File: config.mk
export PLATFORM = asap7
export DESIGN_NAME = keypad_bcd_encoder_flat
export DESIGN_NICKNAME = d
export VERILOG_FILES = /design/src/rtl/keypad_bcd_encoder_if.sv /design/src/rtl/keypad_bcd_encoder.sv /design/src/flat_wrapper.sv
export SDC_FILE = /design/constraint.sdc
export NUM_CORES = 1
export LEC_CHECK = 0
export CORE_MARGIN = 0.5
export CORE_UTILIZATION = 35
export CORNER = TC
export CTS_BUF_LIST = BUFx2_ASAP7_75t_R BUFx4_ASAP7_75t_R BUFx8_ASAP7_75t_R
export CTS_CLUSTER_SIZE = 25
export DETAILED_ROUTE_END_ITERATION = 12
export DONT_BUFFER_PORTS = 1
export PLACE_DENSITY = 0.53
export SYNTH_ARGS = -nofsm -noshare
export SYNTH_HDL_FRONTEND = slang
export SYNTH_SLANG_ARGS = --single-unit
export TNS_END_PERCENT = 20
File: constraint.sdc
# times in ps, capacitances in fF
create_clock -name clk -period 506 [get_ports clk]
set_clock_uncertainty 15 [all_clocks]
set_input_delay 50.6 -clock clk [delete_from_list [all_inputs] [get_ports clk]]
set_output_delay 50.6 -clock clk [all_outputs]
set_load 2 [all_outputs]
File: src/rtl/keypad_bcd_encoder_if.sv
// Digit-entry bus between the front-panel keypad encoder and its surroundings.
// Handshake: load is a one-cycle strobe from the encoder and has no ready.
// bcd_out is valid in every cycle load is high and holds between strobes.
// The consumer must take the digit in the strobe cycle.
interface keypad_bcd_encoder_if;
    logic       enable;
    logic       digits_clr;
    logic [9:0] keypad;
    logic [3:0] bcd_out;
    logic       load;
    logic [1:0] digit_count;
    logic       full;

    // Panel / controller side: drives keys and entry control, observes digits.
    modport master (
        output enable,
        output digits_clr,
        output keypad,
        input  bcd_out,
        input  load,
        input  digit_count,
        input  full
    );

    // Encoder side.
    modport slave (
        input  enable,
        input  digits_clr,
        input  keypad,
        output bcd_out,
        output load,
        output digit_count,
        output full
    );
endinterface

File: src/rtl/keypad_bcd_encoder.sv
// Front-panel keypad encoder.
// Debounces a raw 10-key keypad and accepts only a single key at a time.
// Each accepted press produces one BCD digit with a one-cycle load strobe.
// It counts accepted digits and refuses entry once MAX_DIGITS have been taken.
// The current FSM state is exported on state_dbg (IDLE=0, DEBOUNCE=1, EMIT=2, WAIT_RELEASE=3).
module keypad_bcd_encoder #(
    parameter int unsigned DEBOUNCE_CYCLES = 4,
    parameter int unsigned MAX_DIGITS      = 3
) (
    input  logic                  clk,
    input  logic                  clear,
    keypad_bcd_encoder_if.slave   kp,
    output logic [1:0]            state_dbg
);

    typedef enum logic [1:0] {
        IDLE         = 2'd0,
        DEBOUNCE     = 2'd1,
        EMIT         = 2'd2,
        WAIT_RELEASE = 2'd3
    } state_t;

    localparam logic [7:0] CNT_LAST   = 8'(DEBOUNCE_CYCLES - 1);
    localparam logic [1:0] DIGITS_MAX = 2'(MAX_DIGITS);

    state_t     state_q, state_d;
    logic [7:0] cnt_q, cnt_d;
    logic [9:0] key_q, key_d;
    logic [3:0] bcd_q, bcd_d;
    logic       load_q, load_d;
    logic [1:0] count_q, count_d;
    logic       full;

    // True when exactly one key line is active.
    function automatic logic is_one_hot(input logic [9:0] v);
        return (v != 10'd0) && ((v & (v - 10'd1)) == 10'd0);
    endfunction

    // Key index of a one-hot key vector: bit k gives digit k.
    function automatic logic [3:0] encode_key(input logic [9:0] v);
        logic [3:0] digit;
        digit = 4'd0;
        for (int k = 0; k < 10; k++) begin
            if (v[k]) begin
                digit = 4'(k);
            end
        end
        return digit;
    endfunction

    // Full follows the digit counter directly so both change on the same edge.
    assign full = (count_q == DIGITS_MAX);

    // Next-state, debounce counter, digit register and digit counter.
    always_comb begin
        state_d = state_q;
        cnt_d   = cnt_q;
        key_d   = key_q;
        bcd_d   = bcd_q;
        load_d  = 1'b0;
        count_d = count_q;

        // The digit counter is cleared before it can be incremented.
        // A strobe that is already on the bus when digits_clr arrives still happens.
        if (kp.digits_clr) begin
            count_d = 2'd0;
        end else if ((state_q == EMIT) && load_q && (count_q != DIGITS_MAX)) begin
            count_d = count_q + 2'd1;
        end

        if (!kp.enable) begin
            // Entry is locked out: abandon any press in progress.
            // The digit and count are kept.
            state_d = IDLE;
        end else begin
            case (state_q)
                IDLE: begin
                    if (is_one_hot(kp.keypad)) begin
                        key_d   = kp.keypad;
                        cnt_d   = 8'd1;
                        state_d = DEBOUNCE;
                    end
                end
                DEBOUNCE: begin
                    if (kp.keypad != key_q) begin
                        state_d = IDLE;
                    end else if (cnt_q == CNT_LAST) begin
                        if (kp.digits_clr) begin
                            // Panel clear races the acceptance: drop this press.
                            state_d = WAIT_RELEASE;
                        end else begin
                            state_d = EMIT;
                            if (!full) begin
                                load_d = 1'b1;
                                bcd_d  = encode_key(key_q);
                            end
                        end
                    end else begin
                        cnt_d = cnt_q + 8'd1;
                    end
                end
                EMIT: begin
                    state_d = WAIT_RELEASE;
                end
                WAIT_RELEASE: begin
                    // Ignore held keys and rollover until the pad is fully released.
                    if (kp.keypad == 10'd0) begin
                        state_d = IDLE;
                    end
                end
                default: begin
                    state_d = IDLE;
                end
            endcase
        end
    end

    // State and output registers with synchronous clear.
    always_ff @(posedge clk) begin
        if (clear) begin
            state_q <= IDLE;
            cnt_q   <= 8'd0;
            key_q   <= 10'd0;
            bcd_q   <= 4'd0;
            load_q  <= 1'b0;
            count_q <= 2'd0;
        end else begin
            state_q <= state_d;
            cnt_q   <= cnt_d;
            key_q   <= key_d;
            bcd_q   <= bcd_d;
            load_q  <= load_d;
            count_q <= count_d;
        end
    end

    assign kp.bcd_out     = bcd_q;
    assign kp.load        = load_q;
    assign kp.digit_count = count_q;
    assign kp.full        = full;
    assign state_dbg      = state_q;

endmodule

File: src/flat_wrapper.sv
// flat-port wrapper written by rule: the top's interface ports become plain ports
module keypad_bcd_encoder_flat 
#(
    parameter int unsigned DEBOUNCE_CYCLES = 4,
    parameter int unsigned MAX_DIGITS      = 3
)
  (clk, clear, state_dbg, kp_enable, kp_digits_clr, kp_keypad, kp_bcd_out, kp_load, kp_digit_count, kp_full);
  keypad_bcd_encoder_if kp_i ();
  input  logic clk;
  input  logic clear;
  output logic [1:0] state_dbg;
  input wire logic [$bits(kp_i.enable)-1:0] kp_enable;
  input wire logic [$bits(kp_i.digits_clr)-1:0] kp_digits_clr;
  input wire logic [$bits(kp_i.keypad)-1:0] kp_keypad;
  output wire logic [$bits(kp_i.bcd_out)-1:0] kp_bcd_out;
  output wire logic [$bits(kp_i.load)-1:0] kp_load;
  output wire logic [$bits(kp_i.digit_count)-1:0] kp_digit_count;
  output wire logic [$bits(kp_i.full)-1:0] kp_full;
  assign kp_i.enable = kp_enable;
  assign kp_i.digits_clr = kp_digits_clr;
  assign kp_i.keypad = kp_keypad;
  assign kp_bcd_out = kp_i.bcd_out;
  assign kp_load = kp_i.load;
  assign kp_digit_count = kp_i.digit_count;
  assign kp_full = kp_i.full;
  keypad_bcd_encoder #(.DEBOUNCE_CYCLES(DEBOUNCE_CYCLES), .MAX_DIGITS(MAX_DIGITS)) u_core (.clk(clk), .clear(clear), .kp(kp_i), .state_dbg(state_dbg));
endmodule
==> results of run 1 <==
## worst paths after layout
| check | depth (start not counted) | slack [ps] | endpoint | from |
|---|---|---|---|---|
| min | 2 | 3 | u_core.state_dbg[0] | kp_digits_clr |
| max | 7 | 151 | u_core.kp.bcd_out[1] | u_core.key_q[4] |
| min reg2reg | 1 | 51 | u_core.cnt_q[2] | u_core.cnt_q[2] |
| max reg2reg | 7 | 151 | u_core.kp.bcd_out[1] | u_core.key_q[4] |
## state kept, by name, indices dropped and copies added, names as in the netlist
signal	cells
u_core.key_q	10
u_core.cnt_q	8
u_core.kp.bcd_out	4
u_core.kp.digit_count	2
u_core.state_dbg	2
u_core.kp.load	1
## cell families (layout without fill, tap and decap cells)
| group | Yosys count | count (layout) |
|---|---|---|
| AOI/OAI and AO/OA | 48 | 48 |
| xor gates and xnor gates | 12 | 12 |
| adders and majority gates | 1 | 1 |
| buffers and inverters | 35 | 44 |
| DFF | 27 | 27 |
| and+or+nand+nor | 87 | 87 |
## worst max-delay path, delay by kind of cell (launching register included)
family	cells	cell delay, ps
xor+xnor	1	46
simple gates	4	176
buf+inv	1	20
flops	1	78
compound gates	1	12
## stage by stage
stage,setup slack (ps),std cells,hold WS [ps],area [sq um],total power [uW]
after global placement,143.8,265,31.22,27.09,74.85
after CTS,150.5,280,1.637,28.20,102.6
after global routing,137.8,281,0.02283,28.27,105.0
after detailed placement,143.2,265,31.64,27.09,74.79
final,151.0,281,2.606,28.27,101.8
after floorplan,162.5,210,46.28,25.81,74.46
## per-layer routing
metal / track usage (%) / up-vias
M7: 0 / -
M1: - / 770
M4: 1.784 / 13
M6: 0 / 0
M3: 13.77 / 106
M2: 18.47 / 1011
M5: 1.664 / 0
## timing repair
item,CTS,global route
endpoints found under the hold margin,15,1
gates resized for setup,0,0
hold buffers,11,1
setup endpoints to repair,0,0
## layout by cell type (no fill, tap or decap), drive strengths merged, types with 2 or more instances in the layout
| master | instances |
|---|---|
| AO21 | 8 |
| AND3 | 7 |
| OAI21 | 6 |
| OR5 | 9 |
| BUF | 15 |
| OA21 | 7 |
| OR2 | 11 |
| XNOR2 | 4 |
| AND2 | 3 |
| AOI211 | 2 |
| DFFHQN | 27 |
| OR4 | 6 |
| AOI221 | 2 |
| OR3 | 8 |
| NOR2 | 8 |
| INV | 29 |
| AOI21 | 3 |
| AND4 | 8 |
| NAND2 | 22 |
| XOR2 | 8 |
| OA211 | 16 |
| AND5 | 3 |
## power by group
group | internal, uW | switching [uW] | total [uW]
registers | 62.7 | 0.201 | 62.9
clock network | 7.24 | 20.9 | 28.1
logic | 5.72 | 4.97 | 10.7
total | 75.7 | 26.1 | 102
## layout make-up
class                   instances  area, sq um  area share, %
flip-flops and latches         27        7.873          27.85
inverters                      28        1.225          4.332
well taps                      62        1.808          6.395
multi-input cells             148        16.18          57.25
repair buffers                 12       0.8748          3.094
clock buffers                   3       0.2187         0.7736
clock inverters                 1      0.08748         0.3094
==> impl_metrics.json, run 1 <==
{
  "status": "finished clean",
  "start_util_pct": 36.14,
  "crit_fanout": 9,
  "synth_fp_nets": 224,
  "clock_latency_ps": 54,
  "area_growth_syn_to_layout_pct": 9.546,
  "fin_crit_sh_pct": 70.15,
  "clock_path_buffers": 2,
  "max_stage_delay_ps": 79,
  "routed_via_density": 6.762,
  "die_w_um": 9.586,
  "setup_tns_ps": 0,
  "worstPathCellList": "XOR2x2 > AND4x1 > NAND3x1 > OR5x1 > OR3x1 > AOI21x1 > BUFx2",
  "synth_compound_area_share_pct": 22.26,
  "io_buffer_count": 0,
  "grt_use_total_pct": 7.325,
  "synth_fa_ha_area_share_pct": 0.5650,
  "end_kind": "flop",
  "required_ps": 538,
  "place_congestion": 0.5439,
  "drive_gt1_share_pct": 31.96,
  "maxCapViolCount": 0,
  "p_leak_uw": 0.02463,
  "postSynthAreaPerCell_sq_um": 0.1229,
  "power_density_mw_per_mm2": 3599,
  "cts_tree": "built",
  "ys_warn_count": 1,
  "synth_most_common_cell": "INVx1",
  "yosysTopAreaCell": "DFFHQNx1",
  "grt_pass1_wl_um": 833,
  "synth_area_sq_um": 25.81,
  "dieArea_sq_um": 91.89,
  "tightest_slew_ps": 124.0,
  "synth_cell_type_count": 33,
  "wl_per_cell_um": 1.861,
  "cts_setup_buffers": 0,
  "ys_ff_latch": 27,
  "grt-ovfl-total": 0,
  "fin_crit_ps": 355.0,
  "ir_worst_vdd_v": 0.0008402,
  "rsz0062_at_grt": "false",
  "fin_util_pct": 39.59,
  "max_freq_mhz": 2817,
  "nNetsFinal": 234,
  "n_antenna_cell": 0,
  "criticalPathCategory": "reg -> reg",
  "syn_inst": 210,
  "cts_buffers": 3,
  "synthArstFlopShare_pct": 0,
  "wl_m2_um": 225,
  "dp_hpwl_um": 394.2,
  "clk_pin_slew_worst_paths_ps": 51,
  "wl_um": 523,
  "hold_class": "in -> reg",
  "maxSlewHeadroom_pct": 61.24,
  "cts.sinks": 27,
  "wl_m4_um": 44,
  "ys.flop_type": "DFFHQNx1",
  "cts-root-buf": "BUFx2",
  "drt_iter0_markers": 45,
  "drv_slew": 0,
  "synth_area_leaders": "DFFHQNx1 (31%), NAND2x1 (7.5%), OA211x2 (7.2%)",
  "core_sq_um": 71.41,
  "grt_pass1_vias": 1743,
  "drc": 0,
  "worstPathArrival_ps": 387,
  "routed.top_layer": "M5",
  "crit_slowest_cell": "OR5x1",
  "synth_comb_area_leader": "simple AND/OR/NAND/NOR gates",
  "setup_viol": 0,
  "synth_top_area_share_pct": 30.51,
  "synthSimpleGateAreaFrac_pct": 32.43,
  "start_kind": "flop",
  "netlist_top_cells_count": "INVx1 (28), DFFHQNx1 (27), NAND2x1 (22)",
  "dr_wl_m3_um": 240,
  "dieHeight_um": 9.586,
  "cts_max_level": 1,
  "num_vias": 1900,
  "ant_nets": 0,
  "nFillCells": 364,
  "synth-xor-area-share_pct": 7.458,
  "final-hold-violation-count": 0,
  "row_count": 31,
  "first_pass_iters": 3,
  "grt_max_degree": 20,
  "pin_count": 24,
  "seq_area_frac_synth_pct": 30.51
}
(Power assumes the default switching activity.)
==> inputs of run 2 (changes only) <==
ABC_AREA = 1   (was default)
clock period = 340 ps   (was 506 ps; I/O delays follow)
==> run 2 against run 1 <==
First-iteration DRC count shrank 20%. Synthesized area grew 27%. Clock-buffer cell count increased by 1. Cell area up 32%.
==> impl_metrics.json, run 2 <==
{
  "pin_count": 24,
  "max_freq_mhz": 3202,
  "cts.sinks": 27,
  "required_ps": 362,
  "drt_iter0_markers": 36,
  "drive_gt1_share_pct": 30.74,
  "nNetsFinal": 324,
  "ant_nets": 0,
  "status": "finished clean",
  "grt_pass1_vias": 2249,
  "ys_ff_latch": 27,
  "largest-register": "u_core.key_q",
  "seq_area_frac_synth_pct": 23.96,
  "place_area_sq_um": 34.47,
  "start_kind": "flop",
  "grt-ovfl-total": 0,
  "final_cell_mix": "INVx1 (41), BUFx2 (40), NAND2x1 (30), DFFHQNx1 (27), AOI21x1 (26)",
  "dp_hpwl_um": 465.9,
  "clock_path_buffers": 2,
  "rsz0062_at_grt": "false",
  "clk_pin_slew_worst_paths_ps": 47,
  "largest_reg_flops": 10,
  "syn_inst": 271,
  "fin_util_pct": 41.16,
  "clock_latency_ps": 52,
  "p_leak_uw": 0.03252,
  "tightest_slew_ps": 133.3,
  "drv_slew": 0,
  "ys_warn_count": 1,
  "synth_fp_nets": 285,
  "first_pass_iters": 2,
  "setup_tns_ps": 0,
  "grt_use_total_pct": 7.174,
  "power_density_mw_per_mm2": 4305,
  "dieArea_sq_um": 114.3,
  "criticalPathCategory": "reg -> reg",
  "core_sq_um": 90.83,
  "synth_area_leaders": "DFFHQNx1 (24%), AOI21x1 (9.2%), OAI21x1 (8.9%)",
  "hp-start": "kp_keypad[8]",
  "ys.flop_type": "DFFHQNx1",
  "routed_via_density": 5.847,
  "cts-root-buf": "BUFx2",
  "cts_buffers": 3,
  "place_congestion": 0.5360,
  "die_w_um": 10.69,
  "hold_class": "in -> reg",
  "start_util_pct": 36.18,
  "wl_per_cell_um": 1.623,
  "yosysTopAreaCell": "DFFHQNx1",
  "worstRegToRegCells": 11,
  "maxCapViolCount": 0,
  "synth_cell_type_count": 32,
  "end_kind": "flop",
  "crit_fanout": 9,
  "postSynthAreaPerCell_sq_um": 0.1213,
  "final_area_sq_um": 37.38,
  "synth_area_sq_um": 32.86,
  "maxSlewHeadroom_pct": 58.36,
  "grt_max_degree": 21,
  "final-hold-violation-count": 0,
  "num_vias": 2216,
  "setup_viol": 0,
  "cts_tree": "built",
  "synth_top_area_share_pct": 23.96,
  "drc": 0,
  "fin_crit_ps": 312.3,
  "final_common_cell": "INVx1",
  "synth_most_common_cell": "INVx1",
  "synthArstFlopShare_pct": 0,
  "row_count": 35,
  "io_buffer_count": 0,
  "r2r_end": "u_core.cnt_q[5]",
  "whs_endpoint": "u_core.kp.load",
  "ir_worst_vdd_v": 0.001516,
  "r2r_slack_ps": 28,
  "grt_pass1_wl_um": 1027,
  "cts_max_level": 1,
  "netlist_top_cells_count": "INVx1 (41), NAND2x1 (30), DFFHQNx1 (27)",
  "worstHoldPathCells": 3,
  "r2r-start": "u_core.key_q[9]",
  "area_growth_syn_to_layout_pct": 13.75,
  "worstPathArrival_ps": 334,
  "fin_crit_sh_pct": 91.85,
  "wl_um": 615,
  "n_antenna_cell": 0,
  "dieHeight_um": 10.69
}
-- run 2: area by class of cell --
cell class | instances | area (sq um)
Clock buffer | 4 | 0.2916
Fill cell | 516 | 53.45
Timing Repair Buffer | 44 | 3.324
Tap cell | 70 | 2.041
Multi-Input combinational cell | 190 | 21.80
Sequential cell | 27 | 7.873
Inverter | 44 | 2.056
-- run 2: critical path, cell delays in order (launching register included) --
cell and delay (ps):
DFFHQNx1 71, XOR2x2 34, NAND2x1 17, NOR2x1 16
NAND2x1 19, NOR2x1 16, INVx1 12, AOI21x1 10
BUFx3 37, INVx8 19, OAI21x1 12, AOI21x1 14
-- run 2: layer usage --
layer  routed length, um  track usage, %  up-vias
M3                   326           15.76       62
M2                   251           15.83     1188
M6                     0               0        0
M1                     -               -      949
M4                    25           1.444       17
M7                     0               0        -
M5                    13           1.347        0
-- run 2: timing repair --
item / in CTS / in global routing
setup endpoints to repair: 0 / 0
setup buffers: 0 / 0
hold buffers: 36 / 0
endpoints found under the hold margin: 27 / 0
gates resized for setup: 0 / 0
-- run 2: worst max-delay path by stage --
stage                         from              endpoint  slack (ps)  cells after the start
2_1_floorplan  u_core.state_dbg[1]  u_core.kp.bcd_out[3]          46                      8
3_3_place_gp       u_core.key_q[9]       u_core.cnt_q[7]          40                     11
3_5_place_dp       u_core.key_q[9]       u_core.cnt_q[1]          36                     11
4_1_cts            u_core.key_q[9]       u_core.cnt_q[5]          28                     11
5_1_grt            u_core.key_q[9]       u_core.cnt_q[5]          16                     11
6_report           u_core.key_q[9]       u_core.cnt_q[5]          28                     11
-- run 2: kinds of logic after synthesis --
family                     Yosys count  synth area share (%)
xor gates and xnor gates            13                 6.344
DFF                                 27                 23.96
buffers and inverters               54                 9.716
adders and majority gates            1                0.3993
AOI/OAI and AO/OA                   70                 24.62
and+or+nand+nor                    106                 34.96
-- run 2: per-stage QoR --
step | power (uW) | setup slack (ps) | cells | hold slack, ps
2_1_floorplan | 120.1 | 45.61 | 271 | 28.17
3_3_place_gp | 117.9 | 40.45 | 339 | 17.31
3_5_place_dp | 117.9 | 36.36 | 339 | 16.94
4_1_cts | 162.2 | 27.61 | 379 | 5.857
5_1_grt | 165.8 | 15.88 | 379 | 6.270
6_report | 160.9 | 27.72 | 379 | 7.052
-- run 2: report_power, final --
group	internal (uW)	switching (uW)
Combinational	10.9	15.5
Sequential	93.2	0.109
Clock	12.1	29.1
Total	116	44.7
==> inputs of run 3 (changes only) <==
ABC_AREA = default   (was 1)
==> run 3 against run 2 <==
Worst hold slack worse by 3.4 ps. Wire length shrank 13%. Largest cell class unchanged. Sequential power about the same. Highest routed layer unchanged. Die area shrank 20%. Via count shrank 11%. Clock-buffer cell count is 1 lower. Non-clock buffer count down 2. Register-to-register slack lost 16 ps.
==> impl_metrics.json, run 3 (synthesis gave the netlist of run 1 again) <==
{
  "status": "finished clean",
  "final_cell_mix": "INVx1 (28), BUFx2 (27), DFFHQNx1 (27), NAND2x1 (22), BUFx3 (18)",
  "dp_cells": 283,
  "drt_iter0_markers": 13,
  "cts-root-buf": "BUFx2",
  "r2r-start": "u_core.key_q[7]",
  "first_pass_iters": 3,
  "dieHeight_um": 9.586,
  "dp_hpwl_um": 404.4,
  "p_leak_uw": 0.02947,
  "whs_endpoint": "u_core.key_q[8]",
  "tightest_slew_ps": 115.9,
  "final_common_cell": "INVx1",
  "place_congestion": 0.5378,
  "grt_max_degree": 20,
  "worstRegToRegCells": 6,
  "ir_worst_vdd_v": 0.001711,
  "wl_per_cell_um": 1.727,
  "io_buffer_count": 0,
  "hp-start": "kp_keypad[8]",
  "nNetsFinal": 264,
  "required_ps": 382,
  "wl_m2_um": 246,
  "cts.sinks": 27,
  "num_vias": 1978,
  "cts_buffers": 3,
  "r2r_slack_ps": 12,
  "cts_resized": 0,
  "fin_cells": 311,
  "largest_reg_flops": 10,
  "drive_gt1_share_pct": 40.16,
  "start_kind": "flop",
  "grt_use_total_pct": 7.528,
  "ant_nets": 0,
  "criticalPathCategory": "reg -> reg",
  "total_power_uw": 153.7,
  "wl_um": 537,
  "cts_max_level": 1,
  "rsz0062_at_grt": "false",
  "hold_class": "in -> reg",
  "grt-ovfl-total": 0,
  "setup_viol": 0,
  "row_count": 31,
  "worstHoldPathCells": 3,
  "drv_slew": 0,
  "maxSlewHeadroom_pct": 63.77,
  "whs_ps": 3.666,
  "max_freq_mhz": 3050,
  "critPathLaunch": "u_core.key_q[7]",
  "dr_wl_m3_um": 244,
  "maxCapViolCount": 0,
  "die_w_um": 9.586,
  "cts_tree": "built",
  "clk_pin_slew_worst_paths_ps": 52,
  "area_growth_syn_to_layout_pct": 19.04,
  "crit_fanout": 5,
  "clock_path_buffers": 2,
  "start_util_pct": 36.14,
  "pin_count": 24,
  "drc": 0,
  "wl_m4_um": 35,
  "core_sq_um": 71.41,
  "cts_setup_buffers": 0,
  "clock_latency_ps": 54,
  "largest-register": "u_core.key_q",
  "routed_via_density": 6.360,
  "dieArea_sq_um": 91.89,
  "fin_crit_ps": 327.8,
  "power_density_mw_per_mm2": 5002,
  "n_antenna_cell": 0,
  "grt_pass1_wl_um": 861,
  "r2r_end": "u_core.cnt_q[5]",
  "worstPathArrival_ps": 370,
  "final-hold-violation-count": 0,
  "grt_pass1_vias": 1825,
  "end_kind": "flop",
  "fin_crit_sh_pct": 96.42,
  "setup_tns_ps": 0,
  "fin_util_pct": 43.02
}
==> run 3: worst max-delay path by stage <==
stage                            endpoint  slack [ps]
after floorplan           u_core.cnt_q[5]          11
after global placement    u_core.cnt_q[5]          12
after detailed placement  u_core.cnt_q[5]          12
after CTS                 u_core.cnt_q[5]           7
after global routing      u_core.cnt_q[5]           2
final                     u_core.cnt_q[5]          12
==> run 3: metrics by stage <==
step	cell area, sq um	setup slack [ps]
final	30.72	12.16
after global routing	30.72	1.553
after CTS	30.65	7.214
after detailed placement	28.66	12.43
after global placement	28.66	11.62
after floorplan	25.81	11.47
==> run 3: worst max-delay path, cell delays in order, from the launching register on <==
cell and delay (ps):
DFFHQNx1 80, XNOR2x2 42, OR4x1 41, OR5x1 55, OR5x1 54, AND3x1 21, OA21x2 23
==> run 3: cell type report <==
type | count | area [sq um]
Sequential cell | 27 | 7.873
Clock inverter | 1 | 0.08748
Clock buffer | 3 | 0.2187
Inverter | 28 | 1.225
Timing Repair Buffer | 42 | 3.324
Tap cell | 62 | 1.808
Multi-Input combinational cell | 148 | 16.18
Fill cell | 381 | 40.69
==> run 3: repair_timing <==
item / 4_1_cts / 5_1_grt
hold endpoints to repair: 20 / 1
hold buffers: 23 / 1
setup endpoints to repair: 0 / 1
==> run 3: power breakdown <==
group | switching [uW] | leakage (uW) | internal [uW] | total, uW
clock network | 31.4 | 0.000307 | 10.7 | 42.1
registers | 0.174 | 0.00590 | 93.3 | 93.5
logic | 8.07 | 0.0233 | 9.95 | 18.0
total | 39.6 | 0.0295 | 114 | 154
==> run 3: routing by layer <==
layer	vias to the layer above	global-route usage, %	share of wire [%]
M7	-	0	0
M6	0	0	0
M5	0	1.522	1.9
M4	10	1.555	6.5
M3	80	14.20	45
M2	1058	19.37	46
M1	830	-	-
